**config.mk**
```make
export PLATFORM = asap7
export DESIGN_NAME = veh_cmd_ctrl
export DESIGN_NICKNAME = d
export VERILOG_FILES = /design/src/rtl/veh_cmd_ctrl.sv
export SDC_FILE = /design/constraint.sdc
export NUM_CORES = 1
export LEC_CHECK = 0
export ABC_AREA = 0
export BUFFER_PORTS_ARGS = -buffer_cell BUFx2_ASAP7_75t_R
export CAP_MARGIN = 25
export CORE_MARGIN = 0.75
export CORE_UTILIZATION = 55
export CORNER = BC
export DETAILED_ROUTE_END_ITERATION = 10
export PLACE_DENSITY_LB_ADDON = 0.15
export SLEW_MARGIN = 5
export SYNTH_ARGS = -nofsm -noshare
export SYNTH_HDL_FRONTEND = slang
export SYNTH_SLANG_ARGS = --single-unit
```
**constraint.sdc**
```tcl
# times in ps, capacitances in fF
create_clock -name clk -period 740 [get_ports clk]
set_input_delay 37 -clock clk [delete_from_list [all_inputs] [get_ports clk]]
set_output_delay 37 -clock clk [all_outputs]
set_load 2 [all_outputs]
```
**src/rtl/veh_cmd_ctrl.sv**
```systemverilog
// Vehicle command controller: turns pkt_handler command words into throttle/steer PWM,
// with a link watchdog and a sticky kill state that force safe outputs.
module veh_cmd_ctrl #(
    parameter int unsigned TIMEOUT_CYCLES = 5000000,
    parameter int unsigned PWM_DIV        = 4
) (
    input  logic        clk,
    input  logic        rst,
    input  logic [15:0] data,
    input  logic        data_valid,
    input  logic        kill,
    input  logic        clr_kill,
    output logic        throttle_pwm,
    output logic        throttle_dir,
    output logic        steer_pwm,
    output logic        link_ok,
    output logic        estop,
    output logic [1:0]  state
);

    localparam int unsigned WD_W  = $clog2(TIMEOUT_CYCLES);
    localparam int unsigned PS_W  = (PWM_DIV > 1) ? $clog2(PWM_DIV) : 1;
    localparam int unsigned PWM_W = 8;

    localparam logic [1:0] ST_IDLE    = 2'b00;
    localparam logic [1:0] ST_ACTIVE  = 2'b01;
    localparam logic [1:0] ST_TIMEOUT = 2'b10;
    localparam logic [1:0] ST_KILLED  = 2'b11;

    localparam logic [PWM_W-1:0] SAFE_THR   = 8'h00;
    localparam logic [PWM_W-1:0] SAFE_STEER = 8'h80;

    logic [1:0]       r_state;
    logic [WD_W-1:0]  r_wdog;
    logic [PWM_W-1:0] r_cmd_thr;
    logic [PWM_W-1:0] r_cmd_steer;
    logic             r_cmd_dir;
    logic             r_link_ok;
    logic             r_estop;
    logic             r_dir;

    logic [PS_W-1:0]  r_ps;
    logic [PWM_W-1:0] r_cnt;
    logic [PWM_W-1:0] r_thr_sh;
    logic [PWM_W-1:0] r_steer_sh;
    logic             r_thr_pwm;
    logic             r_steer_pwm;

    logic [1:0]       w_state_nxt;
    logic [WD_W-1:0]  w_wdog_nxt;
    logic             w_capture;
    logic [PWM_W-1:0] w_thr_raw;
    logic [PWM_W-1:0] w_thr_mag;
    logic [PWM_W-1:0] w_cmd_thr_nxt;
    logic [PWM_W-1:0] w_cmd_steer_nxt;
    logic             w_cmd_dir_nxt;
    logic             w_active_nxt;
    logic [PWM_W-1:0] w_thr_eff;
    logic [PWM_W-1:0] w_steer_eff;
    logic             w_dir_eff;
    logic             w_leave_active;
    logic             w_ps_wrap;
    logic             w_cnt_wrap;

    // Next-state, watchdog and effective (safe-or-commanded) drive values
    always_comb begin
        w_state_nxt = r_state;
        w_wdog_nxt  = r_wdog;
        w_capture   = 1'b0;

        case (r_state)
            ST_IDLE, ST_TIMEOUT: begin
                if (kill) begin
                    w_state_nxt = ST_KILLED;
                end else if (data_valid) begin
                    w_state_nxt = ST_ACTIVE;
                    w_capture   = 1'b1;
                    w_wdog_nxt  = '0;
                end
            end
            ST_ACTIVE: begin
                if (kill) begin
                    w_state_nxt = ST_KILLED;
                end else if (data_valid) begin
                    w_capture  = 1'b1;
                    w_wdog_nxt = '0;
                end else if (r_wdog == WD_W'(TIMEOUT_CYCLES - 1)) begin
                    w_state_nxt = ST_TIMEOUT;
                end else begin
                    w_wdog_nxt = r_wdog + WD_W'(1);
                end
            end
            ST_KILLED: begin
                if (clr_kill && !kill) begin
                    w_state_nxt = ST_IDLE;
                end
            end
            default: begin
                w_state_nxt = ST_IDLE;
            end
        endcase

        // -128 has no positive counterpart in 8 bits, so it saturates to 127
        w_thr_raw = data[15:8];
        if (w_thr_raw[7]) begin
            w_thr_mag = (w_thr_raw == 8'h80) ? 8'h7F : PWM_W'(~w_thr_raw + 8'd1);
        end else begin
            w_thr_mag = w_thr_raw;
        end

        w_cmd_thr_nxt   = w_capture ? w_thr_mag : r_cmd_thr;
        w_cmd_steer_nxt = w_capture ? (data[7:0] ^ 8'h80) : r_cmd_steer;
        w_cmd_dir_nxt   = w_capture ? data[15] : r_cmd_dir;

        w_active_nxt   = (w_state_nxt == ST_ACTIVE);
        w_thr_eff      = w_active_nxt ? w_cmd_thr_nxt : SAFE_THR;
        w_steer_eff    = w_active_nxt ? w_cmd_steer_nxt : SAFE_STEER;
        w_dir_eff      = w_active_nxt & w_cmd_dir_nxt;
        w_leave_active = (r_state == ST_ACTIVE) && !w_active_nxt;
    end

    // State register, command capture and status outputs
    always_ff @(posedge clk) begin
        if (rst) begin
            r_state     <= ST_IDLE;
            r_wdog      <= '0;
            r_cmd_thr   <= SAFE_THR;
            r_cmd_steer <= SAFE_STEER;
            r_cmd_dir   <= 1'b0;
            r_link_ok   <= 1'b0;
            r_estop     <= 1'b0;
            r_dir       <= 1'b0;
        end else begin
            r_state     <= w_state_nxt;
            r_wdog      <= w_wdog_nxt;
            r_cmd_thr   <= w_cmd_thr_nxt;
            r_cmd_steer <= w_cmd_steer_nxt;
            r_cmd_dir   <= w_cmd_dir_nxt;
            r_link_ok   <= w_active_nxt;
            r_estop     <= (w_state_nxt == ST_KILLED);
            r_dir       <= w_dir_eff;
        end
    end

    assign w_ps_wrap  = (r_ps == PS_W'(PWM_DIV - 1));
    assign w_cnt_wrap = w_ps_wrap && (r_cnt == 8'hFF);

    // PWM engine: shadows reload at the period boundary, except the throttle
    // shadow which is cut immediately when ACTIVE is left
    always_ff @(posedge clk) begin
        if (rst) begin
            r_ps        <= '0;
            r_cnt       <= '0;
            r_thr_sh    <= SAFE_THR;
            r_steer_sh  <= SAFE_STEER;
            r_thr_pwm   <= 1'b0;
            r_steer_pwm <= 1'b0;
        end else begin
            r_ps <= w_ps_wrap ? '0 : r_ps + PS_W'(1);
            if (w_ps_wrap) begin
                r_cnt <= r_cnt + 8'd1;
            end
            if (w_cnt_wrap) begin
                r_thr_sh   <= w_thr_eff;
                r_steer_sh <= w_steer_eff;
            end
            if (w_leave_active) begin
                r_thr_sh <= SAFE_THR;
            end
            r_thr_pwm   <= (r_cnt < r_thr_sh);
            r_steer_pwm <= (r_cnt < r_steer_sh);
        end
    end

    assign throttle_pwm = r_thr_pwm;
    assign throttle_dir = r_dir;
    assign steer_pwm    = r_steer_pwm;
    assign link_ok      = r_link_ok;
    assign estop        = r_estop;
    assign state        = r_state;

endmodule

```
==> flow_metrics.env, run 1 <==
export IMPL_outcome="complete, no violations"
export IMPL_vias=3534
export IMPL_fp_dieArea_sq_um=127
export IMPL_synth_adder_area_share=0.00998
export IMPL_synth_async_reset_ratio=0
export IMPL_postCtsSetupBuffers=0
export IMPL_r2r_setup_slack_ps=461
export IMPL_max_freq_mhz=3580
export IMPL_p_leak_nw=34.5
export IMPL_drc=0
export IMPL_root_buffer="BUFx2"
export IMPL_power_density_nw_per_um2=5460
export IMPL_antenna_left=0
export IMPL_synth_comb_area_leader="simple AND/OR/NAND/NOR gates"
export IMPL_holdWs_ps=8.68
export IMPL_finalSetupViolations=0
export IMPL_initial_core_util=0.573
export IMPL_synthesis_area_sq_um=52.6
export IMPL_hpwl_microns=611
export IMPL_fin_util=0.621
export IMPL_first_global_vias=3429
export IMPL_worst_pin_slew_ps=174
export IMPL_layout_commonest_cell="DFFHQNx1"
export IMPL_synth_seq_area_share=0.405
export IMPL_vias_per_cell=7.24
export IMPL_ctsResizeCount=0
export IMPL_grtUsagem2=0.179
export IMPL_synthCells=400
export IMPL_hold_depth=2
export IMPL_clk_pin_slew_ps=29
export IMPL_io_pins=28
export IMPL_cap_violations=0
export IMPL_rows=35
export IMPL_rsz0062_at_grt="no"
export IMPL_synth_top_area_share=0.405
export IMPL_end_kind="flip-flop"
export IMPL_critPathLaunchType="flip-flop"
export IMPL_grt_overflow=0
export IMPL_drive_above_1_share=0.280
export IMPL_die_x_microns=11.3
export IMPL_drt_iter0_markers=89
export IMPL_syn_to_final_growth_pct=8.45
export IMPL_htreeDepth=3
export IMPL_slew_violations=0
export IMPL_insertion_delay_ps=48
export IMPL_clockBufferDepth=2
export IMPL_min_path_type="in -> reg"
export IMPL_hold_violations=0
export IMPL_ff2ff_path_depth=7
export IMPL_cts_inserted_buffers=9
export IMPL_dr_pass1_iters=3
export IMPL_synthSimpleGateAreaFrac=0.258
export IMPL_fin_setup_tns_ps=0
export IMPL_layout_nets=434
export IMPL_irDropWorstVdd_mv=1.96
export IMPL_busiest_layer="M3"
export IMPL_postLayoutCellArea_sq_um=57.1
export IMPL_min_period_ps=279
export IMPL_critPathKind="reg -> reg"
export IMPL_dpl_cell_area_sq_um=54.9
export IMPL_synth_xor_area_frac=0.0122
export IMPL_port_buffers=27
export IMPL_drt_wl_total_microns=845
export IMPL_die_height_microns=11.3
export IMPL_core_sq_um=91.9
export IMPL_r2r_start="r_wdog[0]"
export IMPL_synth_area_top_cells="DFFHQNx1, OA211x2, NAND2x1"
export IMPL_pre_cts_ws_ps=461
export IMPL_cts_tree="built"
export IMPL_critPathArrivalTime_ps=319
export IMPL_yosysTopAreaCell="DFFHQNx1"
export IMPL_grt_max_degree=37
export IMPL_synth_cell_types=37
export IMPL_diodes=0
export IMPL_post_route_period_util=0.378
export IMPL_wl_per_cell_microns=1.73
export IMPL_hold_end="r_cmd_steer[0]"
export IMPL_track_usage=0.0858
export IMPL_skew_ps=4.73
export IMPL_routabilityCongestion=0.528
export IMPL_grt_use_m4=0.0245
export IMPL_most_common_layout_cells="DFFHQNx1, INVx1, BUFx2"
export IMPL_cp_required_ps=780
export IMPL_synth_compound_area_frac=0.241
export IMPL_yosys_warnings=1
export IMPL_ctsHoldBuffers=0
export IMPL_cts_sinks=73
export IMPL_r2r_end="r_wdog[19]"
export IMPL_synth_main_ff_cell="DFFHQNx1"
export IMPL_hold_start="data[0]"
export IMPL_avgSynthCellArea_sq_um=0.132
export IMPL_relSlewSlack=0.457
export IMPL_grt_pass1_wl_microns=1430
export IMPL_synth_nets=421
export IMPL_synth_ff_latch_count=73
export IMPL_setup_slack_ps=461
export IMPL_cp_max_fo=24
export IMPL_use_m3=0.186
power by group:
part	leakage [nW]	internal (mW)	total, mW	switching [mW]
Combinational	20.8	0.0131	0.0311	0.0180
Clock	1.84	0.0715	0.126	0.0542
Sequential	11.9	0.152	0.155	0.00246
Total	34.5	0.237	0.311	0.0746
logic make-up after synthesis:
family,count (synthesis)
simple gates,148
compound gates,102
flops,73
buf+inv,69
xor+xnor,4
fa+ha+maj,4
critical path: stages (launching register included):
cell and delay, ps:
DFFHQNx1 53, OR5x1 39, OR2x2 28, NOR2x1 17, AO21x1 64, BUFx12f 31, OA211x2 22, AO21x1 12
layout make-up:
| cell class | count | area, sq um |
|---|---|---|
| timing repair buffer | 28 | 2.23 |
| clock inverter | 1 | 0.0729 |
| fill | 509 | 34.8 |
| sequential | 73 | 21.3 |
| inverter | 43 | 1.88 |
| clock buffer | 15 | 2.11 |
| tap | 70 | 2.04 |
| multi-input combinational | 258 | 27.4 |
metrics by stage:
step	std cells	power (mW)
detailed placement	472	0.192
finish	488	0.311
CTS	488	0.312
global route	488	0.318
floorplan	400	0.185
global placement	471	0.190
state kept, by name (all words and copies together) (netlist names):
register      flops
estop             1
r_thr_sh          8
state             2
r_ps              2
r_steer_sh        8
r_cmd_thr         8
r_cmd_dir         1
throttle_dir      1
r_cnt             8
throttle_pwm      1
r_cmd_steer       8
link_ok           1
steer_pwm         1
r_wdog           23
worst max-delay path by stage:
stage	from	end	slack, ps	cells after the start
after floorplan	r_wdog[0]	r_wdog[20]	498	7
after global placement	r_wdog[12]	r_wdog[20]	427	6
after detailed placement	r_wdog[12]	r_wdog[19]	461	7
after CTS	r_wdog[0]	r_wdog[19]	461	7
after global routing	r_wdog[0]	r_wdog[14]	452	7
final	r_wdog[0]	r_wdog[19]	461	7
routing by layer:
layer,routed length (microns),vias up
M1,-,1447
M2,338,1940
M3,445,108
M4,38,39
M5,23,0
M6,0,0
M7,0,-
synthesized netlist by cell type (all sizes together) (2+ instances only):
cell	instances
AOI211	2
OA21	6
AND4	3
OA221	2
AO21	11
AO32	8
OR3	26
AND5	2
AO22	6
OA22	3
NAND2	31
OAI21	14
BUF	26
OR4	16
AOI221	4
OR2	9
AOI21	15
XOR2	2
AND3	20
XNOR2	2
AND2	15
INV	43
DFFHQN	73
OR5	4
MAJ	4
NOR2	20
AO221	3
OA211	25
(Power assumes the default switching activity.)
==> inputs of run 2 (changes only) <==
==> constraint.sdc (replaced) <==
# times in ps, capacitances in fF
create_clock -name clk -period 288 [get_ports clk]
set_input_delay 14.4 -clock clk [delete_from_list [all_inputs] [get_ports clk]]
set_output_delay 14.4 -clock clk [all_outputs]
set_load 2 [all_outputs]
==> run 2 against run 1 <==
Net effect:
- highest routed layer unchanged
- largest cell class unchanged
- via count is 2.9% higher
- worst setup slack worse by 440 ps
- critical path type unchanged
- sequential cell count stayed put
==> flow_metrics.env, run 2 (synthesized netlist as in run 1, its figures left out) <==
export IMPL_postLayoutCellArea_sq_um=58.1
export IMPL_cts_inserted_buffers=9
export IMPL_finalSetupViolations=0
export IMPL_most_common_layout_cells="DFFHQNx1, BUFx2, INVx1"
export IMPL_clk_pin_slew_ps=25
export IMPL_grt_max_degree=30
export IMPL_syn_to_final_growth_pct=10.4
export IMPL_die_height_microns=11.3
export IMPL_cp_max_fo=25
export IMPL_cts_sinks=73
export IMPL_critPathKind="reg -> reg"
export IMPL_layout_commonest_cell="DFFHQNx1"
export IMPL_largest_reg_flops=23
export IMPL_postCtsSetupBuffers=0
export IMPL_grt_pass1_wl_microns=1480
export IMPL_min_path_type="in -> reg"
export IMPL_critPathLaunchType="flip-flop"
export IMPL_p_leak_nw=34.6
export IMPL_hpwl_microns=611
export IMPL_min_period_ps=269
export IMPL_max_freq_mhz=3720
export IMPL_worst_pin_slew_ps=85.5
export IMPL_fin_setup_tns_ps=0
export IMPL_root_buffer="BUFx2"
export IMPL_routabilityCongestion=0.535
export IMPL_grt_overflow=0
export IMPL_die_x_microns=11.3
export IMPL_irDropWorstVdd_mv=3.20
export IMPL_relSlewSlack=0.733
export IMPL_core_sq_um=91.9
export IMPL_largest_register="r_wdog"
export IMPL_cap_violations=0
export IMPL_initial_core_util=0.573
export IMPL_wl_per_cell_microns=1.68
export IMPL_slew_violations=0
export IMPL_htreeDepth=3
export IMPL_post_route_period_util=0.933
export IMPL_outcome="complete, no violations"
export IMPL_dpl_cell_area_sq_um=55.1
export IMPL_layout_nets=463
export IMPL_insertion_delay_ps=46
export IMPL_drt_wl_total_microns=868
export IMPL_skew_ps=3.71
export IMPL_vias_per_cell=7.04
export IMPL_diodes=0
export IMPL_io_pins=28
export IMPL_dr_pass1_iters=4
export IMPL_fp_dieArea_sq_um=127
export IMPL_cts_tree="built"
export IMPL_rows=35
export IMPL_drc=0
export IMPL_vias=3635
export IMPL_track_usage=0.0889
export IMPL_critPathArrivalTime_ps=302
export IMPL_antenna_left=0
export IMPL_ctsResizeCount=0
export IMPL_drt_iter0_markers=91
export IMPL_drive_above_1_share=0.325
export IMPL_rsz0062_at_grt="no"
export IMPL_port_buffers=27
export IMPL_hold_violations=0
export IMPL_first_global_vias=3474
export IMPL_power_density_nw_per_um2=11900
export IMPL_clockBufferDepth=2
export IMPL_end_kind="flip-flop"
export IMPL_cp_required_ps=322
[run 2: changes by cell type in the layout (fill, tap and decap cells not counted)]
cell,delta
BUFx3,+6
BUFx2,+25
INVx3,+1
BUFx12f,-1
BUFx12,-1
BUFx24,-2
[run 2: critical path, stage by stage, from the launching register on]
cell and delay [ps]:
DFFHQNx1 52, OR4x1 41, OR4x1 35, OR2x2 26
OR3x2 53, OR4x1 36, AOI21x1 10
[run 2: power by group]
group / total, mW / switching (mW) / internal [mW]
combinational: 0.0861 / 0.0482 / 0.0379
clock: 0.206 / 0.132 / 0.0746
sequential: 0.397 / 0.00616 / 0.391
[run 2: what timing repair did]
action                     4_1_cts  5_1_grt
hold buffers                    23        1
setup endpoints to repair        0        0
hold endpoints to repair        17        1
[run 2: worst paths after layout]
| kind | from | endpoint | slack (ps) | cells after the start |
|---|---|---|---|---|
| max | r_cnt[1] | r_thr_sh[7] | 19 | 6 |
| min | data[9] | r_cmd_thr[1] | 2 | 4 |
| max reg2reg | r_cnt[1] | r_thr_sh[7] | 19 | 6 |
| min reg2reg | r_cmd_thr[7] | r_cmd_thr[7] | 37 | 1 |
[run 2: per-layer routing]
metal / vias to the layer above / GRT usage / share of wire / routed length [microns]
M1: 1504 / - / - / -
M2: 1971 / 0.185 / 0.38 / 330
M3: 123 / 0.195 / 0.54 / 471
M4: 37 / 0.0275 / 0.048 / 42
M5: 0 / 0.0208 / 0.026 / 23
M6: 0 / 0 / 0 / 0
M7: - / 0 / 0 / 0
[run 2: stage by stage]
step	worst slack [ps]	total power, mW	util	instances	hold slack [ps]
3_5_place_dp	28.3	0.491	0.600	477	36.2
5_1_grt	12.6	0.708	0.633	516	0.161
6_report	19.3	0.689	0.633	516	2.19
4_1_cts	20.6	0.692	0.632	515	0.949
2_1_floorplan	45.6	0.477	-	400	18.8
3_3_place_gp	30.4	0.490	0.600	477	36.4
[run 2: area by class of cell]
class / instances / area (sq um)
inverter: 43 / 1.88
clock buffer: 13 / 1.08
fill: 513 / 33.8
clock inverter: 2 / 0.146
sequential: 73 / 21.3
timing repair buffer: 57 / 4.24
multi-input combinational: 258 / 27.4
tap: 70 / 2.04
==> inputs of run 3 (changes only) <==
--- a/config.mk
+++ b/config.mk
@@ -6,9 +6,9 @@
 export NUM_CORES = 1
 export LEC_CHECK = 0
 export ABC_AREA = 0
-export BUFFER_PORTS_ARGS = -buffer_cell BUFx2_ASAP7_75t_R
+export BUFFER_PORTS_ARGS = -buffer_cell BUFx3_ASAP7_75t_R
 export CAP_MARGIN = 25
-export CORE_MARGIN = 0.75
+export CORE_MARGIN = 1.2
 export CORE_UTILIZATION = 55
 export CORNER = BC
 export DETAILED_ROUTE_END_ITERATION = 10
==> constraint.sdc (replaced) <==
# times in ps, capacitances in fF
create_clock -name clk -period 270 [get_ports clk]
set_input_delay 13.5 -clock clk [delete_from_list [all_inputs] [get_ports clk]]
set_output_delay 13.5 -clock clk [all_outputs]
set_load 2 [all_outputs]
==> run 3 against run 2 <==
Net effect:
- cell area is 3.0% higher
- via count up 2.3%
- wire length up 2.1%
- clock skew grew 0.98 ps
- combinational power rose by 15%
- worst hold slack barely moved
- count of clock-buffer cells in the layout did not move
- worst setup slack lost 2.4 ps
- register-to-register slack got worse by 2 ps
==> flow_metrics.env, run 3 (synthesized netlist as in run 1, its figures left out) <==
export IMPL_vias_per_cell=7.08
export IMPL_htreeDepth=3
export IMPL_cts_sinks=73
export IMPL_fp_dieArea_sq_um=148
export IMPL_slew_violations=0
export IMPL_critPathTopFamily="simple AND/OR/NAND/NOR gates"
export IMPL_p_leak_nw=37.1
export IMPL_layout_commonest_cell="DFFHQNx1"
export IMPL_dr_pass1_iters=4
export IMPL_post_route_period_util=0.938
export IMPL_busiest_layer="M3"
export IMPL_worst_pin_slew_ps=85.0
export IMPL_largest_reg_flops=23
export IMPL_fillers=499
export IMPL_p_seq_frac=0.530
export IMPL_vias=3717
export IMPL_drive_above_1_share=0.338
export IMPL_fin_setup_tns_ps=0
export IMPL_r2r_start="r_ps[1]"
export IMPL_p_comb_frac=0.124
export IMPL_clkPwrFrac=0.345
export IMPL_ff2ff_path_depth=7
export IMPL_grt_use_m4=0.0224
export IMPL_clockBufferDepth=2
export IMPL_multi_input_area_sq_um=27.4
export IMPL_power_density_nw_per_um2=13300
export IMPL_internal_power_mw=0.597
export IMPL_insertion_delay_ps=47
export IMPL_grt_overflow=0
export IMPL_largest_register="r_wdog"
export IMPL_cp_required_ps=303
export IMPL_clk_pin_slew_ps=27
export IMPL_finalSetupViolations=0
export IMPL_critPathArrivalTime_ps=287
export IMPL_p_switching_mw=0.200
export IMPL_skew_ps=4.69
export IMPL_critPathBufInv=1
export IMPL_drc=0
export IMPL_cp_max_fo=12
export IMPL_relSlewSlack=0.734
export IMPL_use_m3=0.163
export IMPL_register_area_sq_um=21.3
export IMPL_worst_path_stages=7
export IMPL_r2r_setup_slack_ps=17
export IMPL_max_freq_mhz=3950
export IMPL_postCtsSetupBuffers=0
export IMPL_r2r_end="r_thr_sh[0]"
export IMPL_io_pins=28
export IMPL_path_common_cell="OR4x1"
export IMPL_slowest_stage="DFFHQNx1"
export IMPL_antenna_left=0
export IMPL_drt_iter0_markers=105
export IMPL_irDropWorstVdd_mv=4.33
export IMPL_outcome="complete, no violations"
export IMPL_grtUsagem2=0.155
export IMPL_crit_path_start="r_ps[1]"
export IMPL_drt_wl_total_microns=886
export IMPL_hpwl_microns=626
export IMPL_grt_max_degree=30
export IMPL_die_x_microns=12.2
export IMPL_min_period_ps=253
export IMPL_initial_core_util=0.573
export IMPL_routabilityCongestion=0.532
export IMPL_end_kind="flip-flop"
export IMPL_cts_inserted_buffers=9
export IMPL_hold_violations=0
export IMPL_rsz0062_at_grt="no"
export IMPL_die_height_microns=12.2
export IMPL_cts_tree="built"
export IMPL_pre_cts_ws_ps=24.9
export IMPL_worstSetupEndpoint="r_thr_sh[0]"
export IMPL_cap_violations=0
export IMPL_setup_slack_ps=16.8
export IMPL_most_common_layout_cells="DFFHQNx1, INVx1, BUFx2"
export IMPL_crit_path_max_incr_delay_ps=50
export IMPL_syn_to_final_growth_pct=13.7
export IMPL_diodes=0
export IMPL_fin_util=0.651
export IMPL_cp_cell_sequence="OR4x1 -> OR4x1 -> OR2x2 -> OR3x2 -> BUFx6f -> OR3x1 -> AOI21x1"
export IMPL_rows=35
export IMPL_wl_per_cell_microns=1.69
export IMPL_sw_frac_of_total=0.251
export IMPL_first_global_vias=3548
export IMPL_ctsResizeCount=0
export IMPL_critPathLaunchType="flip-flop"
export IMPL_critPathKind="reg -> reg"
export IMPL_track_usage=0.0749
export IMPL_core_sq_um=91.9
export IMPL_min_path_type="in -> reg"
export IMPL_root_buffer="BUFx2"
export IMPL_layout_nets=473
export IMPL_grt_pass1_wl_microns=1510
export IMPL_port_buffers=27
-- run 3: cell count changes in the layout (fill, tap and decap cells not counted) --
cell,previous run,this run
BUFx12,0,1
BUFx2,61,39
BUFx3,6,35
INVx3,2,1
BUFx6f,0,3
BUFx24,0,1
BUFx4f,3,1
-- run 3: how the worst min path moves through the flow --
stage,from,to,slack (ps),cells past startpoint
finish,data[8],r_cmd_thr[0],2,4
global route,data[8],r_cmd_thr[0],0.4,4
CTS,data[8],r_cmd_thr[0],1,4
detailed placement,kill,state[1],34,3
global placement,kill,state[1],34,3
floorplan,kill,state[1],18,2
-- run 3: power by group through the flow --
stage	registers, mW	logic (mW)	clock network (mW)
2_1_floorplan	0.438	0.0699	0
6_report	0.423	0.0992	0.275
3_5_place_dp	0.439	0.0892	0
5_1_grt	0.423	0.104	0.290
3_3_place_gp	0.439	0.0885	0
4_1_cts	0.423	0.0987	0.277
-- run 3: what timing repair did --
item	CTS	global route
endpoints found under the setup margin	0	0
hold buffers	29	0
hold endpoints to repair	31	0
-- run 3: worst register-to-register path: cells and delay by family, from the launching register on --
family,cells,stage delay [ps]
simple gates,5,160
buf+inv,1,21
flops,1,50
compound gates,1,9
-- run 3: final cells by class --
class                      count  share of cell area
multi-input combinational    258               0.458
sequential                    73               0.356
tap                           70              0.0341
clock buffer                  13              0.0253
timing repair buffer          67              0.0938
clock inverter                 1             0.00122
inverter                      43              0.0314
-- run 3: layer usage --
| metal | routed length [microns] | part of all wire |
|---|---|---|
| M6 | 0 | 0 |
| M2 | 339 | 0.38 |
| M5 | 33 | 0.037 |
| M3 | 468 | 0.53 |
| M7 | 0 | 0 |
| M4 | 45 | 0.051 |
-- run 3: through the flow --
step           instances  cell area [sq um]  power (mW)  hold slack (ps)
6_report             525               59.8       0.797             2.17
5_1_grt              525               59.8       0.817            0.401
4_1_cts              525               59.8       0.798             1.20
3_5_place_dp         482               56.1       0.528             34.0
3_3_place_gp         482               56.1       0.527             34.1
2_1_floorplan        400               52.6       0.508             17.9
